===== config.mk =====
export PLATFORM = ihp-sg13g2
export DESIGN_NAME = stpmtr_ctrl
export DESIGN_NICKNAME = d
export VERILOG_FILES = /design/src/rtl/stpmtr_ctrl.sv
export SDC_FILE = /design/constraint.sdc
export NUM_CORES = 1
export LEC_CHECK = 0
export BUFFER_PORTS_ARGS = -buffer_cell sg13g2_buf_4
export CAP_MARGIN = 20
export CORE_MARGIN = 20
export CORE_UTILIZATION = 50
export DETAILED_ROUTE_END_ITERATION = 7
export PLACE_DENSITY = 0.72
export SLEW_MARGIN = 10
export SYNTH_ARGS = -nofsm -noshare
export SYNTH_HDL_FRONTEND = slang
export SYNTH_SLANG_ARGS = --single-unit

===== constraint.sdc =====
create_clock -name clk_i -period 2 [get_ports clk_i]
set_input_delay 0.2 -clock clk_i [delete_from_list [all_inputs] [get_ports clk_i]]
set_output_delay 0.2 -clock clk_i [all_outputs]
set_load 0.01 [all_outputs]

===== src/rtl/stpmtr_ctrl.sv =====
// Stepper-motor position controller: steps pos_o towards a clamped absolute target with dir setup,
// programmable pulse rate and abort. Optional end ramps with STPMTR_RAMP_EN.
module stpmtr_ctrl #(
  parameter int unsigned POS_W      = 8,
  parameter int unsigned POS_MAX    = 240,
  parameter int unsigned HALF_PER   = 1,
  parameter int unsigned DIR_SETUP  = 2,
  parameter int unsigned RAMP_STEPS = 4
) (
  input  logic             clk_i,
  input  logic             rst_i,
  input  logic [POS_W-1:0] pos_i,
  input  logic             valid,
  input  logic             stop_i,
  output logic             ack,
  output logic             busy_o,
  output logic [POS_W-1:0] pos_o,
  output logic             dir,
  output logic             pulse
);

  localparam int unsigned SLOW_PER = 2 * HALF_PER;
  localparam int unsigned CNT_MAX  = (DIR_SETUP > SLOW_PER) ? DIR_SETUP : SLOW_PER;
  localparam int unsigned CNT_W    = $clog2(CNT_MAX) + 1;
  localparam logic [POS_W-1:0] POS_LIM = POS_W'(POS_MAX);

  // Elaboration-time guard against parameter sets the datapath cannot represent.
  if (HALF_PER < 1 || DIR_SETUP < 1 || POS_MAX > (2**POS_W) - 1 || RAMP_STEPS > POS_MAX + 1)
  begin : g_param_err
    $error("stpmtr_ctrl: illegal parameter set");
  end

  typedef enum logic [2:0] {IDLE, SETUP, HIGH, LOW, ACK} state_t;

  state_t           state;
  logic [POS_W-1:0] tgt;
  logic [CNT_W-1:0] cnt;
  logic             stop_pend;
  logic [POS_W-1:0] tgt_c;
  logic [POS_W-1:0] pos_nxt_c;
  logic [CNT_W-1:0] half_len_c;

  assign tgt_c     = (pos_i > POS_LIM) ? POS_LIM : pos_i;
  assign pos_nxt_c = dir ? (pos_o - POS_W'(1)) : (pos_o + POS_W'(1));

`ifdef STPMTR_RAMP_EN
  logic [POS_W-1:0] step_idx;
  logic [POS_W-1:0] remain_c;

  // Slow half-periods for the first and last RAMP_STEPS steps of a move.
  assign remain_c   = dir ? (pos_o - tgt) : (tgt - pos_o);
  assign half_len_c = (32'(step_idx) < RAMP_STEPS || 32'(remain_c) <= RAMP_STEPS)
                      ? CNT_W'(SLOW_PER) : CNT_W'(HALF_PER);

  always_ff @(posedge clk_i or posedge rst_i) begin
    if (rst_i) begin
      step_idx <= '0;
    end else if (state == IDLE && valid) begin
      step_idx <= '0;
    end else if (state == LOW && cnt == half_len_c - CNT_W'(1)) begin
      step_idx <= step_idx + POS_W'(1);
    end
  end
`else
  assign half_len_c = CNT_W'(HALF_PER);
`endif

  always_ff @(posedge clk_i or posedge rst_i) begin
    if (rst_i) begin
      state     <= IDLE;
      ack       <= 1'b0;
      busy_o    <= 1'b0;
      pos_o     <= '0;
      dir       <= 1'b0;
      pulse     <= 1'b0;
      tgt       <= '0;
      cnt       <= '0;
      stop_pend <= 1'b0;
    end else begin
      ack <= 1'b0;
      case (state)
        IDLE: begin
          if (valid) begin
            tgt       <= tgt_c;
            cnt       <= '0;
            stop_pend <= 1'b0;
            busy_o    <= 1'b1;
            if (tgt_c == pos_o) begin
              state <= ACK;
              ack   <= 1'b1;
            end else begin
              dir   <= (tgt_c < pos_o);
              state <= SETUP;
            end
          end
        end
        SETUP: begin
          if (stop_i) begin
            state <= ACK;
            ack   <= 1'b1;
          end else if (cnt == CNT_W'(DIR_SETUP - 1)) begin
            cnt   <= '0;
            pulse <= 1'b1;
            state <= HIGH;
          end else begin
            cnt <= cnt + CNT_W'(1);
          end
        end
        HIGH: begin
          // An abort during the high phase still finishes this step.
          if (stop_i) stop_pend <= 1'b1;
          if (cnt == half_len_c - CNT_W'(1)) begin
            cnt   <= '0;
            pulse <= 1'b0;
            state <= LOW;
          end else begin
            cnt <= cnt + CNT_W'(1);
          end
        end
        LOW: begin
          if (cnt == half_len_c - CNT_W'(1)) begin
            cnt   <= '0;
            pos_o <= pos_nxt_c;
            if (pos_nxt_c == tgt || stop_pend || stop_i) begin
              state <= ACK;
              ack   <= 1'b1;
            end else begin
              pulse <= 1'b1;
              state <= HIGH;
            end
          end else begin
            cnt <= cnt + CNT_W'(1);
          end
        end
        ACK: begin
          busy_o <= 1'b0;
          state  <= IDLE;
        end
        default: begin
          busy_o <= 1'b0;
          pulse  <= 1'b0;
          state  <= IDLE;
        end
      endcase
    end
  end

endmodule


==> qor.txt, run 1 <==
========================================================================================================
Grt total ovfl                                                                                         0
Post-synth top area cell                                                                    sg13g2_dfrbpq_1
CP Max Fanout                                                                                          8
Fraction of the cycle the final worst path needs                                                  78.80%
Number of buffers inserted during clock tree synthesis                                                 5
Number of tapcells                                                                                     0
Combinational fraction of design power                                                             42.0%
Internal Dissipation                                                                            1.619 mW
Area share of the largest cell type after synthesis                                               39.18%
Min Clock Period, post-route                                                                    1.576 ns
Antenna diode count                                                                                    0
Pin count of the biggest net entering global routing                                                   9
End-of-flow core utilization                                                                      60.72%
Total via count in the routed design                                                                1574
Clock tree from TritonCTS                                                                          built
Number of nets in the layout                                                                         273
Final hold viol count                                                                                  0
Net switching share of the total power                                                            33.60%
Worst setup margin                                                                             0.4239 ns
Synthesized flop and latch total                                                                      26
Max-fanout violation count                                                                             0
Number of nets produced by synthesis                                                                 239
Sum of routed wire length over all layers                                                        5885 µm
Chip width                                                                                      120.6 µm
Filler Cell Count                                                                                    342
Transition time at the pin with the least slew margin                                          0.3183 ns
Headroom to the max-slew limit                                                                    87.30%
Pre-CTS setup slack                                                                            0.4419 ns
Post-Route Skew                                                                              0.004938 ns
Maximum clock rate                                                                             634.5 MHz
Slowest cell on the critical path                                                           sg13g2_dfrbpq_1
Sequential cell area in the final layout                                                        1274 µm²
Path type of the worst setup path                                                           flop to flop
Sink count of the clock tree                                                                          26
Cell at the root of the clock tree                                                          sg13g2_buf_4
Count of H-tree levels built during CTS                                                                2
Element type at the critical path end                                                               flop
Count of unresolved DRC violations after routing                                                       0
Number of antenna violations at the first check in global routing                                      0
Count of final max-slew check failures                                                                 0
Count of synthesis-stage warnings from yosys                                                           1
Weighted congestion reported at the end of routability-driven placement                           0.4931
Buffers inserted during post-CTS setup optimization                                                    0
Max Cap Viol                                                                                           0
Most area-consuming cells after synthesis                                                   sg13g2_dfrbpq_1, sg13g2_o21ai_1, sg13g2_xnor2_1, sg13g2_nor2_1, sg13g2_nand2_1
Post-synthesis sequential area ratio                                                              39.18%
Post-detailed-placement cell area                                                               3596 µm²
Multi-input gate area in the final layout                                                       1843 µm²
Mean number of vias per cell                                                                       6.031
Initial standard-cell utilization of the core                                                     53.65%
Fraction of power consumed by the clock network                                                     8.8%
Core region area                                                                                6060 µm²
# setup viols final                                                                                    0
Clock latency on the worst-skew pair                                                             0.20 ns
CP Launch Type                                                                                      flop
Setup TNS Final                                                                                     0 ns
IR Drop Worst-Case VDD                                                                           6427 µV
First-pass iteration count of the detailed router                                                      4
Global-route wire length before repair                                                           9511 µm
Ports                                                                                                 24
Series of cell instances along the critical path                                            nand3b_1, nor2_1, a221oi_1, a21oi_1, nand4_1, o21ai_1, a21o_1
Arr. time, crit path                                                                             1.66 ns
Slowest cell delay on critical path                                                              0.29 ns
Areal power density over the cells                                                          662.5 nW/µm²
Synthesized area per cell                                                                      14.32 µm²
Placement row count                                                                                   20
Post-CTS clock slew at the launch and capture registers of the worst setup and hold paths        0.05 ns
Total of buffers placed on input and output ports                                                     23
Vertical die dimension                                                                          120.6 µm
HPWL reported at the end of detailed placement                                                   4632 µm
Number of global-route vias before repair                                                           1658
Seq pwr share                                                                                      49.2%
Setup repair after global routing missed its margin                                                false
Number of design-rule violations left by the first detailed-router iteration                          53
Share of post-route cells with drive strength above 1                                             12.26%
Area of the die                                                                                14550 µm²
Post-DR wirelength/cell                                                                         22.55 µm
Total leakage power                                                                             165.0 nW
Required @ worst endpoint                                                                        2.09 ns
Total global routing track utilization                                                            5.914%
# resized after CTS                                                                                    0
Max clock buf depth                                                                                    2
Remaining antenna violation count                                                                      0
Mapped Cells                                                                                         227
Switching power of the nets                                                                    0.8190 mW
Total standard cell area after synthesis                                                        3251 µm²
Outcome                                                                                     finished, final reports clean
Number of different library cells in the post-synthesis netlist                                       29
Area growth syn-to-layout                                                                         13.17%
Classification of the worst-slack hold path                                                 primary input to flop
Post-cts hold buffer count                                                                             0
Post-route cell area                                                                            3680 µm²
========================================================================================================
[final timing paths]
kind	startpoint	to	slack [ns]	cells past startpoint
max	pos_o[0]	state[2]	0.42	7
min	pos_i[2]	tgt[2]	0.18	3
max reg2reg	pos_o[0]	state[2]	0.42	7
min reg2reg	tgt[4]	tgt[4]	0.30	2
max in group asynchronous	rst_i	pos_o[1]	1.18	4
min in group asynchronous	rst_i	tgt[6]	0.31	2
[kinds of logic (layout without fill, tap and decap cells)]
kind of cell           Yosys count  in the layout  share of synthesized area, %
AO/OA/AOI/OAI                   59             59                         17.85
XOR/XNOR                        22             22                         9.822
buffers and inverters           19             53                         4.130
flip-flops                      26             26                         39.18
multiplexers                     5              5                         2.790
AND/OR/NAND/NOR                 96             96                         26.23
[synth_stat cells, drive strengths merged]
cell type and count:
nor3 3, nand4 3, or2 3, buf 7
inv 12, a22oi 6, a21oi 14, dfrbpq 26
nand2 20, xor2 4, o21ai 32, xnor2 18
nand3b 4, nor4 3, a221oi 5, and3 2
nand2b 9, mux2 5, nand3 8, and4 1
a21o 2, nor2b 11, nor2 27, and2 2
[critical path: cells and delay by family (launching register included)]
| kind | cells | cell delay (ns) |
|---|---|---|
| AOI/OAI and AO/OA | 4 | 0.60 |
| and+or+nand+nor | 3 | 0.59 |
| DFF | 1 | 0.29 |
[metal layers]
layer | track usage, % | vias up | wire length [µm]
Metal3 | 9.932 | 6 | 2759
Metal2 | 14.23 | 694 | 3108
Metal4 | 0 | 0 | 16
Metal5 | 0 | - | 0
Metal1 | - | 874 | -
[layout make-up]
class | instances | area share (%)
inverter | 12 | 1.775
multi-input combinational | 182 | 50.10
clock buffer | 5 | 1.972
sequential | 26 | 34.62
timing repair buffer | 34 | 11.24
clock inverter | 2 | 0.2959
[state kept, by name (all words and copies together), names as in the netlist]
register,flops
ack,1
busy_o,1
cnt,2
dir,1
pos_o,8
pulse,1
state,3
stop_pend,1
tgt,8
[through the flow]
stage                     instances  power (mW)  hold slack [ns]
after CTS                       261       2.449           0.1833
final                           261       2.438           0.1788
after detailed placement        254       2.236           0.2886
after floorplan                 227       1.923           0.2699
after global placement          254       2.222           0.2831
after global routing            261       2.603           0.1884
[power by group through the flow]
stage	registers, mW	logic (mW)	clock network, mW
CTS	1.20	1.03	0.219
finish	1.20	1.02	0.214
global placement	1.20	1.02	0
detailed placement	1.21	1.03	0
global route	1.22	1.15	0.237
floorplan	1.18	0.746	0
[cell usage in the layout (no fill, tap or decap), drive strengths merged, types with 6 or more instances in the layout]
cell	netlist	layout
a21oi	14	14
a22oi	6	6
buf	7	39
dfrbpq	26	26
inv	12	14
nand2	20	20
nand2b	9	9
nand3	8	8
nor2	27	27
nor2b	11	11
o21ai	32	32
xnor2	18	18
No activity file was read; power rests on OpenSTA's default activity.
==> run 2, diff against run 1 <==
--- a/config.mk
+++ b/config.mk
@@ -5,6 +5,7 @@
 export SDC_FILE = /design/constraint.sdc
 export NUM_CORES = 1
 export LEC_CHECK = 0
+export ABC_AREA = 1
 export BUFFER_PORTS_ARGS = -buffer_cell sg13g2_buf_4
 export CAP_MARGIN = 20
 export CORE_MARGIN = 20
==> constraint.sdc (replaced) <==
create_clock -name clk_i -period 1.6 [get_ports clk_i]
set_input_delay 0.16 -clock clk_i [delete_from_list [all_inputs] [get_ports clk_i]]
set_output_delay 0.16 -clock clk_i [all_outputs]
set_load 0.01 [all_outputs]
==> qor.txt, run 2 <==
========================================================================================================
Setup repair after global routing missed its margin                                                 true
Headroom to the max-slew limit                                                                    86.52%   -0.78 points
Final hold viol count                                                                                  0   unchanged
Number of design-rule violations left by the first detailed-router iteration                          35   -34%
First-pass iteration count of the detailed router                                                      4   unchanged
Min Clock Period, post-route                                                                    1.558 ns   -0.01829 ns
Total standard cell area after synthesis                                                        3079 µm²   -5.3%
HPWL reported at the end of detailed placement                                                   4383 µm   -5.4%
Max-fanout violation count                                                                             0   unchanged
Pin count of the biggest net entering global routing                                                   9   unchanged
Post-Route Skew                                                                              0.006170 ns   +0.001232 ns
Total global routing track utilization                                                            5.567%   -0.35 points
Post-synthesis sequential area ratio                                                              41.37%   +2.2 points
Reg-to-reg critical path startpoint                                                                  dir
Worst Setup SP                                                                                       dir
Maximum clock rate                                                                             641.9 MHz   +1.2%
Number of placed instances, taps included                                                            264   +3.9%
Synthesized flop and latch total                                                                      26   unchanged
Combinational fraction of design power                                                             48.6%   +6.6 points
Required @ worst endpoint                                                                        1.67 ns   -0.42 ns
Number of tapcells                                                                                     0   unchanged
Metal3 WL                                                                                        2324 µm   -16%
Count of synthesis-stage warnings from yosys                                                           1   unchanged
Post-detailed-placement cell area                                                               3473 µm²   -3.4%
Most used cells in the layout excluding fill and tap cells                                  sg13g2_nor2_1, sg13g2_nand2_1, sg13g2_inv_1, sg13g2_buf_4, sg13g2_dfrbpq_1
Number of antenna violations at the first check in global routing                                      0   unchanged
Switching power of the nets                                                                     1.233 mW   +51%
IR Drop Worst-Case VDD                                                                           5197 µV   -19%
Post-DR wirelength/cell                                                                         19.66 µm   -13%
Length of routed Metal4 wiring                                                                     72 µm   +350%
Total via count in the routed design                                                                1569   -0.32%
Chip width                                                                                      118.5 µm   -1.8%
Global-route wire length before repair                                                           8892 µm   -6.5%
Number of buffers inserted during clock tree synthesis                                                 5   unchanged
Share of post-route cells with drive strength above 1                                             18.25%   +6.0 points
Weighted congestion reported at the end of routability-driven placement                           0.4837   -1.9%
Outcome                                                                                     finished, final reports clean
Count of unresolved DRC violations after routing                                                       0   unchanged
WP depth                                                                                              16   +9
End-of-flow core utilization                                                                      60.61%   -0.11 points
CP Max Fanout                                                                                          7   -1
Mean number of vias per cell                                                                       5.726   -5.0%
Most area-consuming cells after synthesis                                                   sg13g2_dfrbpq_1, sg13g2_nor2_1, sg13g2_nand2_1, sg13g2_a21oi_1, sg13g2_nand2_2
Sink count of the clock tree                                                                          26   unchanged
Grt total ovfl                                                                                         0   unchanged
Total of buffers placed on input and output ports                                                     23   unchanged
Filler Cell Count                                                                                    345   +0.88%
Total leakage power                                                                             161.4 nW   -2.2%
Net switching share of the total power                                                            36.36%   +2.8 points
Capture instance of the worst register-to-register path                                            pulse
Element type at the critical path end                                                               flop
R2R cell count                                                                                        16   +9
Number of global-route vias before repair                                                           1563   -5.7%
Series of cell instances along the critical path                                            buf_2, buf_1, xor2_1, buf_1, inv_1, nand3_1, nand3_1, nand2_1, nand2_1, nor2_2, nand2_2, nand2_2, nand2_2, nand2_2, nand2_2, nand2_2
Worst hold start                                                                                pos_i[7]
Ports                                                                                                 24   unchanged
Post-route cell area                                                                            3585 µm²   -2.6%
Wire length on Metal2                                                                            2991 µm   -3.8%
Area share of the largest cell type after synthesis                                               41.37%   +2.2 points
Seq pwr share                                                                                      43.8%   -5.4 points
Most common cell after layout, fill and taps aside                                          sg13g2_nor2_1
Placement row count                                                                                   20   unchanged
Antenna diode count                                                                                    0   unchanged
Area of the die                                                                                14040 µm²   -3.6%
Number of nets produced by synthesis                                                                 243   +1.7%
Mapped Cells                                                                                         231   +1.8%
Post-CTS clock slew at the launch and capture registers of the worst setup and hold paths        0.05 ns   about the same
Fraction of the cycle the final worst path needs                                                  97.36%   +19 points
Reg2reg setup slack                                                                              0.04 ns   -0.38 ns
Number of nets in the layout                                                                         286   +4.8%
Top cell types by occurrence after synthesis                                                sg13g2_nor2_1, sg13g2_nand2_1, sg13g2_inv_1
Initial standard-cell utilization of the core                                                     52.06%   -1.6 points
Combined buffer and inverter count along the critical path                                             4   +4
Most common cell in the synthesized netlist                                                 sg13g2_nor2_1
Area growth syn-to-layout                                                                         16.44%
Synthesized area per cell                                                                      13.33 µm²   -6.9%
Registers with the most flip-flops                                                          pos_o x8, tgt x8, state x3
Cell at the root of the clock tree                                                          sg13g2_buf_4
Post-synth top area cell                                                                    sg13g2_dfrbpq_1
Remaining antenna violation count                                                                      0   unchanged
Areal power density over the cells                                                          946.1 nW/µm²   +43%
Fraction of power consumed by the clock network                                                     7.6%   -1.2 points
Clock tree from TritonCTS                                                                          built
Max clock buf depth                                                                                    2   unchanged
Count of final max-slew check failures                                                                 0   unchanged
Slowest cell delay on critical path                                                              0.22 ns   -0.07 ns
Classification of the worst-slack hold path                                                 primary input to flop
Number of standard cells in the layout, taps in and fillers out                                      274   +5.0%
Destination of the critical timing path                                                            pulse
Count of H-tree levels built during CTS                                                                2   unchanged
Vertical die dimension                                                                          118.5 µm   -1.8%
Setup TNS Final                                                                                     0 ns   unchanged
Clock latency on the worst-skew pair                                                             0.19 ns   about the same
Max Cap Viol                                                                                           0   unchanged
Transition time at the pin with the least slew margin                                          0.3379 ns   +0.01959 ns
Number of different library cells in the post-synthesis netlist                                       24   -17%
Slowest cell on the critical path                                                           sg13g2_dfrbpq_2
Sum of routed wire length over all layers                                                        5387 µm   -8.5%
Core region area                                                                                5915 µm²   -2.4%
Path type of the worst setup path                                                           flop to flop
Cell repeated most along the worst path                                                     sg13g2_nand2_2
Arr. time, crit path                                                                             1.63 ns   -0.03 ns
Internal Dissipation                                                                            2.159 mW   +33%
CP Launch Type                                                                                      flop
# setup viols final                                                                                    0   unchanged
Cell family contributing the most delay on the critical path                                simple AND/OR/NAND/NOR gates
Top_reg_cell synth                                                                          sg13g2_dfrbpq_1
========================================================================================================
-- run 2: cell types whose count changed in the layout (fill, tap and decap cells not counted), moves of 4 or more --
cell | previous run | this run
sg13g2_o21ai_1 | 32 | 14
sg13g2_inv_1 | 14 | 30
sg13g2_nand2_2 | 0 | 15
sg13g2_nand2_1 | 20 | 32
sg13g2_nor2b_1 | 11 | 1
sg13g2_xnor2_1 | 18 | 9
sg13g2_nand3_1 | 8 | 16
sg13g2_a21oi_1 | 14 | 21
sg13g2_nand2b_1 | 8 | 2
sg13g2_nor2_1 | 27 | 33
sg13g2_nor3_1 | 3 | 8
sg13g2_a221oi_1 | 5 | 1
-- run 2: repair_timing --
action / in CTS / in global routing
resized for setup: 0 / 3
setup buffers: 0 / 3
pin swaps: 1 / 5
setup endpoints to repair: 1 / 4
hold buffers: 0 / 0
-- run 2: cell type report --
| type | instances | area (µm²) | share of cell area (%) |
|---|---|---|---|
| clock buffers | 5 | 72.58 | 2.024 |
| clock inverters | 2 | 10.89 | 0.3036 |
| inverters | 29 | 159.7 | 4.453 |
| multi-input cells | 173 | 1611 | 44.94 |
| flip-flops and latches | 26 | 1277 | 35.63 |
| repair buffers | 39 | 453.6 | 12.65 |
-- run 2: worst min-delay path by stage --
| stage | depth (start not counted) | slack [ns] | endpoint |
|---|---|---|---|
| after floorplan | 2 | 0.26 | tgt[5] |
| after global placement | 2 | 0.28 | stop_pend |
| after detailed placement | 2 | 0.28 | busy_o |
| after CTS | 3 | 0.14 | tgt[5] |
| after global routing | 3 | 0.14 | tgt[7] |
| final | 3 | 0.15 | tgt[7] |
-- run 2: kinds of logic (layout without fill, tap and decap cells) --
group	Yosys count	after routing	share of synthesized area [%]
muxes	2	2	1.179
buffers and inverters	32	75	6.423
DFF	26	26	41.37
AOI/OAI and AO/OA	41	41	12.61
xor gates and xnor gates	14	14	6.600
and+or+nand+nor	116	116	31.82
-- run 2: worst min-delay path, stage by stage --
cell and delay (ns):
sg13g2_buf_4 0.06, sg13g2_nand2_1 0.04, sg13g2_o21ai_1 0.05
-- run 2: per-stage QoR --
step | total power, mW | hold WS [ns] | setup WS [ns]
after floorplan | 2.659 | 0.2594 | 0.1824
after global placement | 3.109 | 0.2775 | 0.03200
after detailed placement | 3.115 | 0.2815 | 0.02534
after CTS | 3.383 | 0.1398 | 0.001882
after global routing | 3.662 | 0.1397 | -0.1071
final | 3.392 | 0.1462 | 0.04220
-- run 2: layer usage --
metal / vias to the layer above / part of all wire, % / track usage [%]
Metal3: 16 / 43 / 8.830
Metal2: 687 / 56 / 14.11
Metal5: - / 0 / 0
Metal1: 866 / - / -
Metal4: 0 / 1.3 / 0
-- run 2: power groups by stage --
stage                     Combinational (mW)  Sequential (mW)  Clock [mW]
final                                   1.65             1.48       0.258
after global routing                    1.86             1.52       0.290
after CTS                               1.63             1.48       0.266
after detailed placement                1.62             1.50           0
after global placement                  1.62             1.49           0
after floorplan                         1.17             1.49           0
==> run 3, diff against run 2 <==
--- a/config.mk
+++ b/config.mk
@@ -5,9 +5,8 @@
 export SDC_FILE = /design/constraint.sdc
 export NUM_CORES = 1
 export LEC_CHECK = 0
-export ABC_AREA = 1
+export ABC_AREA = 0
 export BUFFER_PORTS_ARGS = -buffer_cell sg13g2_buf_4
-export CAP_MARGIN = 20
 export CORE_MARGIN = 20
 export CORE_UTILIZATION = 50
 export DETAILED_ROUTE_END_ITERATION = 7
==> qor.txt, run 3 (same netlist as run 1, synthesis figures left out) <==
========================================================================================================
End-of-flow core utilization                                                                      61.98%   +1.4 points
Required @ worst endpoint                                                                        1.68 ns   about the same
Filler Cell Count                                                                                    341   -1.2%
Total of buffers placed on input and output ports                                                     23   unchanged
Global-route wire length before repair                                                          10450 µm   +18%
Number of antenna violations at the first check in global routing                                      0   unchanged
Length of routed Metal4 wiring                                                                    162 µm   +130%
Count of final max-slew check failures                                                                 0   unchanged
Destination of the critical timing path                                                              ack
Cell at the root of the clock tree                                                          sg13g2_buf_4
Final hold viol count                                                                                  0   unchanged
HPWL reported at the end of detailed placement                                                   4909 µm   +12%
Remaining antenna violation count                                                                      0   unchanged
# resized after CTS                                                                                    0   unchanged
First-pass iteration count of the detailed router                                                      4   unchanged
CP Launch Type                                                                                      flop
Count of H-tree levels built during CTS                                                                2   unchanged
Grt total ovfl                                                                                         0   unchanged
Worst Setup SP                                                                                  pos_o[0]
Max-fanout violation count                                                                             0   unchanged
Antenna diode count                                                                                    0   unchanged
R2R cell count                                                                                         9   -7
Post-Route Skew                                                                              0.004896 ns   -0.001274 ns
Post-route cell area                                                                            3756 µm²   +4.8%
Max clock buf depth                                                                                    2   unchanged
Post-detailed-placement cell area                                                               3663 µm²   +5.5%
Element type at the critical path end                                                               flop
Reg-to-reg critical path startpoint                                                             pos_o[0]
Headroom to the max-slew limit                                                                    86.90%   +0.37 points
Placement row count                                                                                   20   unchanged
Sum of routed wire length over all layers                                                        6191 µm   +15%
CP Max Fanout                                                                                          8   +1
Number of design-rule violations left by the first detailed-router iteration                         106   +200%
Total global routing track utilization                                                            6.379%   +0.81 points
Number of tapcells                                                                                     0   unchanged
Ports                                                                                                 24   unchanged
Vertical die dimension                                                                          120.6 µm   +1.8%
Min Clock Period, post-route                                                                    1.437 ns   -0.1212 ns
Initial standard-cell utilization of the core                                                     53.65%   +1.6 points
Area of the die                                                                                14550 µm²   +3.7%
Outcome                                                                                     finished, final reports clean
Total leakage power                                                                             162.3 nW   +0.53%
Wire length on Metal2                                                                            3261 µm   +9.0%
Total via count in the routed design                                                                1694   +8.0%
Path type of the worst setup path                                                           flop to flop
Capture instance of the worst register-to-register path                                              ack
Number of nets in the layout                                                                         283   -1.0%
Number of buffers inserted during clock tree synthesis                                                 5   unchanged
IR Drop Worst-Case VDD                                                                           8329 µV   +60%
Count of unresolved DRC violations after routing                                                       0   unchanged
Registers with the most flip-flops                                                          pos_o x8, tgt x8, state x3
Most used cells in the layout excluding fill and tap cells                                  sg13g2_o21ai_1, sg13g2_buf_4, sg13g2_nor2_1, sg13g2_dfrbpq_1, sg13g2_nand2_1
Sink count of the clock tree                                                                          26   unchanged
Area growth syn-to-layout                                                                         15.51%
Share of post-route cells with drive strength above 1                                             12.55%   -5.7 points
Weighted congestion reported at the end of routability-driven placement                           0.4936   +2.0%
Post-DR wirelength/cell                                                                         22.85 µm   +16%
Most common cell after layout, fill and taps aside                                          sg13g2_o21ai_1
Metal3 WL                                                                                        2761 µm   +19%
Tot Pwr                                                                                         3.100 mW   -8.6%
# setup viols final                                                                                    0   unchanged
Fraction of the cycle the final worst path needs                                                  89.78%   -7.6 points
Post-CTS clock slew at the launch and capture registers of the worst setup and hold paths        0.05 ns   about the same
Setup TNS Final                                                                                     0 ns   unchanged
Classification of the worst-slack hold path                                                 primary input to flop
Max Cap Viol                                                                                           0   unchanged
Core region area                                                                                6060 µm²   +2.5%
Arr. time, crit path                                                                             1.52 ns   -0.11 ns
Clock tree from TritonCTS                                                                          built
Chip width                                                                                      120.6 µm   +1.8%
Mean number of vias per cell                                                                       6.251   +9.2%
Clock latency on the worst-skew pair                                                             0.20 ns   about the same
Reg2reg setup slack                                                                              0.16 ns   +0.12 ns
Number of global-route vias before repair                                                           1773   +13%
Maximum clock rate                                                                             696.1 MHz   +8.4%
Transition time at the pin with the least slew margin                                          0.3286 ns   -0.009334 ns
Areal power density over the cells                                                          825.3 nW/µm²   -13%
Pin count of the biggest net entering global routing                                                   9   unchanged
========================================================================================================
run 3: cell count changes in the layout (fill, tap and decap cells not counted), sizes merged, moves of 9 or more:
cell	previous run	this run
nor2b	1	11
xnor2	9	18
o21ai	14	32
inv	31	14
nand2	47	20
run 3: layout make-up:
class                   instances  area, µm²  share of cell area [%]
clock buffers                   5      72.58                   1.932
clock inverters                 2      10.89                  0.2899
inverters                      12      65.32                   1.739
multi-input cells             182       1843                   49.08
flip-flops and latches         26       1274                   33.91
repair buffers                 44      489.9                   13.04
run 3: repair_timing:
action | in CTS | in global routing
endpoints found under the setup margin | 0 | 4
setup buffers | 0 | 1
hold buffers | 0 | 0
run 3: power by group:
group | internal, mW | total (mW) | switching [mW]
clock | 0.120 | 0.264 | 0.145
sequential | 1.28 | 1.46 | 0.183
combinational | 0.655 | 1.38 | 0.721
total | 2.05 | 3.10 | 1.05
run 3: worst min path at each step:
| stage | start | endpoint | slack [ns] | depth (start not counted) |
|---|---|---|---|---|
| finish | pos_i[2] | tgt[2] | 0.14 | 3 |
| global route | pos_i[2] | tgt[2] | 0.14 | 3 |
| CTS | pos_i[2] | tgt[2] | 0.14 | 3 |
| detailed placement | tgt[1] | tgt[1] | 0.29 | 2 |
| global placement | tgt[1] | tgt[1] | 0.28 | 2 |
| floorplan | pos_i[0] | tgt[0] | 0.27 | 2 |
run 3: critical path: stages (launching register included):
cell,delay (ns)
sg13g2_dfrbpq_1,0.22
sg13g2_buf_1,0.19
sg13g2_nor2_1,0.08
sg13g2_a22oi_1,0.16
sg13g2_a221oi_1,0.11
sg13g2_a21oi_1,0.10
sg13g2_nand4_1,0.13
sg13g2_o21ai_1,0.12
sg13g2_buf_2,0.12
sg13g2_a21o_1,0.10
run 3: per-layer routing:
layer   GRT usage, %  vias up  part of all wire, %
Metal1             -      893                    -
Metal5             0        -                0.081
Metal3         10.03       43                   45
Metal4             0        3                  2.6
Metal2         16.26      755                   53
run 3: per-stage QoR:
| stage | hold slack (ns) | instances | setup slack [ns] |
|---|---|---|---|
| 2_1_floorplan | 0.2651 | 227 | 0.2672 |
| 6_report | 0.1411 | 271 | 0.1635 |
| 4_1_cts | 0.1362 | 270 | 0.1284 |
| 5_1_grt | 0.1358 | 271 | -0.002546 |
| 3_5_place_dp | 0.2923 | 263 | 0.1481 |
| 3_3_place_gp | 0.2836 | 263 | 0.1932 |
